## src/rtl/am_frame_packer_pkg.sv

```systemverilog
// Shared AM package: frame header default and packer state encoding.
// Contents:
//   HDR_DEFAULT   default frame header byte
//   am_state_t    3-bit state type
//   ST_*          state encodings for am_frame_packer
package am_frame_packer_pkg;

  localparam logic [7:0] HDR_DEFAULT = 8'hA5;

  typedef logic [2:0] am_state_t;

  localparam am_state_t ST_IDLE      = 3'd0;
  localparam am_state_t ST_CAPTURE   = 3'd1;
  localparam am_state_t ST_SEND_HDR  = 3'd2;
  localparam am_state_t ST_SEND_DATA = 3'd3;
  localparam am_state_t ST_SEND_SUM  = 3'd4;

endpackage

```

## src/rtl/am_frame_packer_frame_ram.sv

```systemverilog
// Frame buffer: DEPTH x 8 simple dual-port RAM, one write port and one
// registered read port, no reset on storage or read data (block-RAM friendly).
// Ports:
//   CLK_65M   in   clock
//   wr_en     in   write strobe
//   wr_addr   in   write address
//   wr_data   in   write byte
//   rd_addr   in   read address (sampled every cycle)
//   rd_data   out  byte at rd_addr, one cycle later
module frame_ram #(
  parameter int DEPTH = 256,
  parameter int AW    = $clog2(DEPTH)
) (
  input  logic          CLK_65M,
  input  logic          wr_en,
  input  logic [AW-1:0] wr_addr,
  input  logic [7:0]    wr_data,
  input  logic [AW-1:0] rd_addr,
  output logic [7:0]    rd_data
);

  logic [7:0] mem [DEPTH];

  always_ff @(posedge CLK_65M) begin
    if (wr_en)
      mem[wr_addr] <= wr_data;
  end

  always_ff @(posedge CLK_65M) begin
    rd_data <= mem[rd_addr];
  end

endmodule

```

## src/rtl/am_frame_packer.sv

```systemverilog
// AM frame packer: on start, captures DEPTH decimated samples into a frame
// buffer, then streams HDR, the samples in address order, and an 8-bit
// modulo-256 checksum of the samples over a valid/ready byte interface.
// Ports:
//   CLK_65M       in   system clock (rising edge)
//   RST_n         in   synchronous active-low reset
//   start         in   one-cycle frame request (honoured in IDLE only)
//   sample_in     in   8-bit sample
//   sample_valid  in   sample_in qualifier
//   tx_data       out  byte to transmitter
//   tx_valid      out  tx_data valid
//   tx_ready      in   transmitter accepts byte
//   busy          out  high whenever not IDLE
//   done          out  one-cycle pulse after checksum byte accepted
module am_frame_packer
  import am_frame_packer_pkg::*;
#(
  parameter int         DEPTH = 256,
  parameter int         DECIM = 1,
  parameter logic [7:0] HDR   = HDR_DEFAULT
) (
  input  logic       CLK_65M,
  input  logic       RST_n,
  input  logic       start,
  input  logic [7:0] sample_in,
  input  logic       sample_valid,
  output logic [7:0] tx_data,
  output logic       tx_valid,
  input  logic       tx_ready,
  output logic       busy,
  output logic       done
);

  localparam int AW = $clog2(DEPTH);

  am_state_t     state;
  logic [AW-1:0] wr_addr;
  logic [AW-1:0] rd_ptr;
  logic [AW-1:0] ram_rd_addr;
  logic [7:0]    ram_rd_data;
  logic [7:0]    dec_cnt;
  logic [7:0]    sum;
  logic          xfer;
  logic          wr_en;
  logic          load;

  // Prefetch invariant: ram_rd_data always holds mem[rd_ptr], the next byte
  // to be loaded into tx_data. On a load the RAM is addressed one ahead so
  // the invariant survives back-to-back transfers.
  always_comb begin
    xfer        = tx_valid & tx_ready;
    wr_en       = (state == ST_CAPTURE) && sample_valid && (dec_cnt == '0);
    load        = xfer && ((state == ST_SEND_HDR) ||
                           ((state == ST_SEND_DATA) && (rd_ptr != '0)));
    ram_rd_addr = load ? rd_ptr + AW'(1) : rd_ptr;
    busy        = (state != ST_IDLE);
  end

  frame_ram #(.DEPTH(DEPTH), .AW(AW)) u_frame_ram (
    .CLK_65M (CLK_65M),
    .wr_en   (wr_en),
    .wr_addr (wr_addr),
    .wr_data (sample_in),
    .rd_addr (ram_rd_addr),
    .rd_data (ram_rd_data)
  );

  always_ff @(posedge CLK_65M) begin
    if (!RST_n) begin
      state    <= ST_IDLE;
      wr_addr  <= '0;
      rd_ptr   <= '0;
      dec_cnt  <= '0;
      sum      <= '0;
      tx_data  <= '0;
      tx_valid <= 1'b0;
      done     <= 1'b0;
    end else begin
      done <= 1'b0;
      case (state)
        ST_IDLE: begin
          if (start) begin
            state   <= ST_CAPTURE;
            wr_addr <= '0;
            rd_ptr  <= '0;
            dec_cnt <= '0;
            sum     <= '0;
          end
        end
        ST_CAPTURE: begin
          if (sample_valid) begin
            dec_cnt <= (dec_cnt == 8'(DECIM - 1)) ? '0 : dec_cnt + 8'd1;
            if (dec_cnt == '0) begin
              sum     <= sum + sample_in;
              wr_addr <= wr_addr + AW'(1);
              if (wr_addr == AW'(DEPTH - 1)) begin
                state    <= ST_SEND_HDR;
                tx_data  <= HDR;
                tx_valid <= 1'b1;
              end
            end
          end
        end
        ST_SEND_HDR: begin
          if (xfer) begin
            tx_data <= ram_rd_data;
            rd_ptr  <= rd_ptr + AW'(1);
            state   <= ST_SEND_DATA;
          end
        end
        ST_SEND_DATA: begin
          // rd_ptr wraps to 0 once the last sample has been loaded.
          if (xfer) begin
            if (rd_ptr == '0) begin
              tx_data <= sum;
              state   <= ST_SEND_SUM;
            end else begin
              tx_data <= ram_rd_data;
              rd_ptr  <= rd_ptr + AW'(1);
            end
          end
        end
        ST_SEND_SUM: begin
          if (xfer) begin
            tx_valid <= 1'b0;
            done     <= 1'b1;
            state    <= ST_IDLE;
          end
        end
        default: begin
          state    <= ST_IDLE;
          tx_valid <= 1'b0;
        end
      endcase
    end
  end

endmodule

```

## config.mk

```make
export PLATFORM = asap7
export DESIGN_NAME = am_frame_packer
export DESIGN_NICKNAME = d
export VERILOG_FILES = /design/src/rtl/am_frame_packer_pkg.sv /design/src/rtl/am_frame_packer_frame_ram.sv /design/src/rtl/am_frame_packer.sv
export SDC_FILE = /design/constraint.sdc
export NUM_CORES = 2
export LEC_CHECK = 0
export BUFFER_PORTS_ARGS = -buffer_cell BUFx3_ASAP7_75t_R
export CAP_MARGIN = 15
export CORE_ASPECT_RATIO = 0.5
export CORE_MARGIN = 2.5
export CORE_UTILIZATION = 41
export CORNER = WC
export DETAILED_ROUTE_END_ITERATION = 16
export PLACE_DENSITY = 0.6
export SYNTH_ARGS = -nofsm -noshare
export SYNTH_HDL_FRONTEND = slang
export SYNTH_SLANG_ARGS = --single-unit
```

## constraint.sdc

```tcl
# times in ps, capacitances in fF
create_clock -name CLK_65M -period 1020 [get_ports CLK_65M]
set_input_delay 204 -clock CLK_65M [delete_from_list [all_inputs] [get_ports CLK_65M]]
set_output_delay 204 -clock CLK_65M [all_outputs]
set_load 2 [all_outputs]
```

==> out/qor.yml <==
critical_path:
  critical_path_peak_fanout: 20
  crit_arrival_ps: 1134
  cp-start-kind: "flip-flop"
  endpoint_kind: "flip-flop"
  worst_ep_required_time_ps: 1161
  crit_type: "reg -> reg"
  ff2ff_setup_slack_ps: 26
floorplanning:
  initial_utilization: 0.413
  pin_count: 24
  die-area_um2: 4520
  dieWidth_um: 92.6
  num_rows: 161
  die_h_um: 48.8
  coreArea_um2: 3810
grt:
  grt_pass1_vias: 101000
  gr-usage-all-layers: 0.131
  grt_max_degree: 79
  globalRouteOverflowTotal: 0
  grt_pass1_wl_um: 71500
logic_synthesis:
  synth_top_area_cell: "DFFHQNx1"
  synth_area_um2: 1570
  postSynthAreaPerCell_um2: 0.128
  synthAdderAreaFrac: 0.000778
  ys_top_cells_by_count: "AO21x1 (2810), DFFHQNx1 (2101), NOR2x1 (2068)"
  synth_top_area_share: 0.389
  synth_xor_xnor_area_share: 0.00102
  ys_seq_area_frac: 0.389
  synthArstFlopShare: 0
  synth.most_common_cell: "AO21x1"
  synth_cell_types: 43
  synth_comb_area_leader: "compound AO/OA/AOI/OAI gates"
  synth_area_leaders: "DFFHQNx1 (39%), AO21x1 (16%), NOR2x1 (11%)"
  synthSimpleGateAreaFrac: 0.206
  synth-compound-area-share: 0.327
  synth_cells: 12300
  synth_nets: 12300
  yosys_warnings: 1
  synth_ff_type: "DFFHQNx1"
  ys_seq_elements: 2101
routing:
  drt_pass1_iterations: 6
  drc: 0
  drt-initial-drc-count: 3945
  wl_m3_um: 23200
  wl_um: 52500
  wl_per_cell_um: 4.38
  wl_m2_um: 18700
  via_count: 125000
  wl_m4_um: 9330
  via_per_inst: 10.5
  ant_nets: 0
final_layout:
  finish.utilization: 0.418
  drive_gt1_frac: 0.138
  insertedDiodeCount: 0
  syn_to_final_growth_pct: 0.994
  n_fill_cell: 17900
  layout.nets: 11300
power:
  comb_power_share: 0.112
  seqPwrFrac: 0.469
  vdd_drop_max_uv: 1790
  leakagePower_nw: 21900
  switchingPower_mw: 1.06
  internal_power_mw: 3.13
  power.share.switching: 0.252
  p_per_area_nw_per_um2: 2650
  p_clk_frac: 0.418
timing:
  final.setup.tns_ps: 0
  finalMaxSlewViolations: 0
  min_period_ps: 994
  max_slew_margin: 0.000512
  final.period_utilization: 0.974
  setup_viol: 0
  tightest_slew_ps: 320
  rsz0062_at_grt: "false"
  fmax_ghz: 1.01
  hold_violations: 0
  fin_worst_skew_ps: 19.5
clock_tree:
  cts.sinks: 2101
  clock_latency_ps: 162
  cts_tree: "done"
  cts_root_buffer: "BUFx24"
  htreeDepth: 3
  cts.clk_slew.worst_paths_ps: 24
  cts_buffer_depth: 3
  postCtsSetupBuffers: 0
  cts_buffers: 108
  ctsHoldBuffers: 0
  ctsResizeCount: 0
placement:
  dp_hpwl_um: 33600
  portBuffers: 23
  gp_congestion: 0.629
run_status:
  status: "completed"
min_path:
  hold_path_class: "in -> reg"
flow_run:
  maxCapViolations: 0
-- critical path, stage by stage (launching register included) --
cell	delay, ps
DFFHQNx1	134
INVx1	93
AND3x1	88
AOI22x1	54
AND2x2	69
BUFx6f	51
BUFx6f	57
BUFx2	78
AOI211x1	49
OR4x1	67
OA211x2	61
AOI211x1	79
OAI21x1	29
OA22x2	44
-- worst paths after layout --
| check | from | endpoint | depth (start not counted) |
|---|---|---|---|
| max | state[1]$_SDFFE_PN0P_ | u_frame_ram.rd_data[2]$_DFF_P_ | 13 |
| min | sample_in[0] | u_frame_ram.mem[46][0]$_DFFE_PP_ | 2 |
| min reg2reg | dec_cnt[3]$_SDFFE_PN0P_ | dec_cnt[3]$_SDFFE_PN0P_ | 2 |
| max reg2reg | state[1]$_SDFFE_PN0P_ | u_frame_ram.rd_data[2]$_DFF_P_ | 13 |
-- kinds of logic after synthesis --
kind of cell	after synthesis
XOR/XNOR	10
flip-flops	2101
AO/OA/AOI/OAI	4829
adder cells (fa/ha/maj)	6
buffers and inverters	1673
AND/OR/NAND/NOR	3676
-- cell usage in the layout, fill, tap and decap left out, types with 61 or more instances in the layout --
cell      Yosys  routed
AND3x1      921     921
AND2x2      137     137
BUFx24        0     124
OA21x2      188     188
INVx1        93      91
OR3x1       300     300
AOI211x1     73      73
BUFx6f        2     128
AOI21x1      78      78
DFFHQNx1   2101    2098
AO221x1     470     470
AO222x2      61      61
BUFx2      1529     222
BUFx3        47      89
NAND2x1      84      84
AO32x1      531     531
NOR2x1     2068    2068
OA211x2     282     282
BUFx5         0      61
AND4x1       62      62
AO21x1     2810    2805
OA22x2       63      63
-- layout make-up --
cell class / instances / area (um2) / area share
Timing Repair Buffer: 499 / 50.7 / 0.0319
Inverter: 95 / 4.33 / 0.00272
Sequential cell: 2101 / 613 / 0.385
Clock buffer: 159 / 59.2 / 0.0372
Tap cell: 566 / 16.5 / 0.0104
Clock inverter: 43 / 4.78 / 0.00301
Multi-Input combinational cell: 8521 / 842 / 0.529
-- registers in the layout (all words and copies together), names as in the netlist --
register	flops
wr_addr	8
dec_cnt	8
done	1
tx_valid	1
rd_ptr	8
u_frame_ram.rd_data	8
tx_data	8
sum	8
state	3
u_frame_ram.mem	2048
-- routing by layer --
layer / vias up / GRT usage / part of all wire
M2: 69800 / 0.311 / 0.36
M7: - / 0 / 0.000095
M5: 59 / 0.0191 / 0.023
M4: 982 / 0.0663 / 0.18
M6: 3 / 0 / 0.0014
M1: 42700 / - / -
M3: 11800 / 0.245 / 0.44
-- power groups by stage --
stage | Combinational (mW) | Clock, mW | Sequential (mW)
final | 0.474 | 1.76 | 1.98
after global routing | 0.481 | 1.82 | 1.98
after CTS | 0.461 | 1.76 | 1.98
after detailed placement | 0.460 | 0 | 2.04
after global placement | 0.460 | 0 | 2.04
after floorplan | 0.350 | 0 | 2.04
-- through the flow --
stage | setup slack [ps] | instance area [um2] | std cells | total power, mW | hold slack [ps]
2_1_floorplan | 195 | 1570 | 12300 | 2.39 | 98.7
3_3_place_gp | 4.96 | 1530 | 11800 | 2.50 | 101
3_5_place_dp | 17.2 | 1530 | 11800 | 2.50 | 103
4_1_cts | 78.5 | 1590 | 12000 | 4.20 | 57.1
5_1_grt | 48.6 | 1590 | 12000 | 4.27 | 78.2
6_report | 26.3 | 1590 | 12000 | 4.22 | 93.4
(Power assumes the default switching activity.)
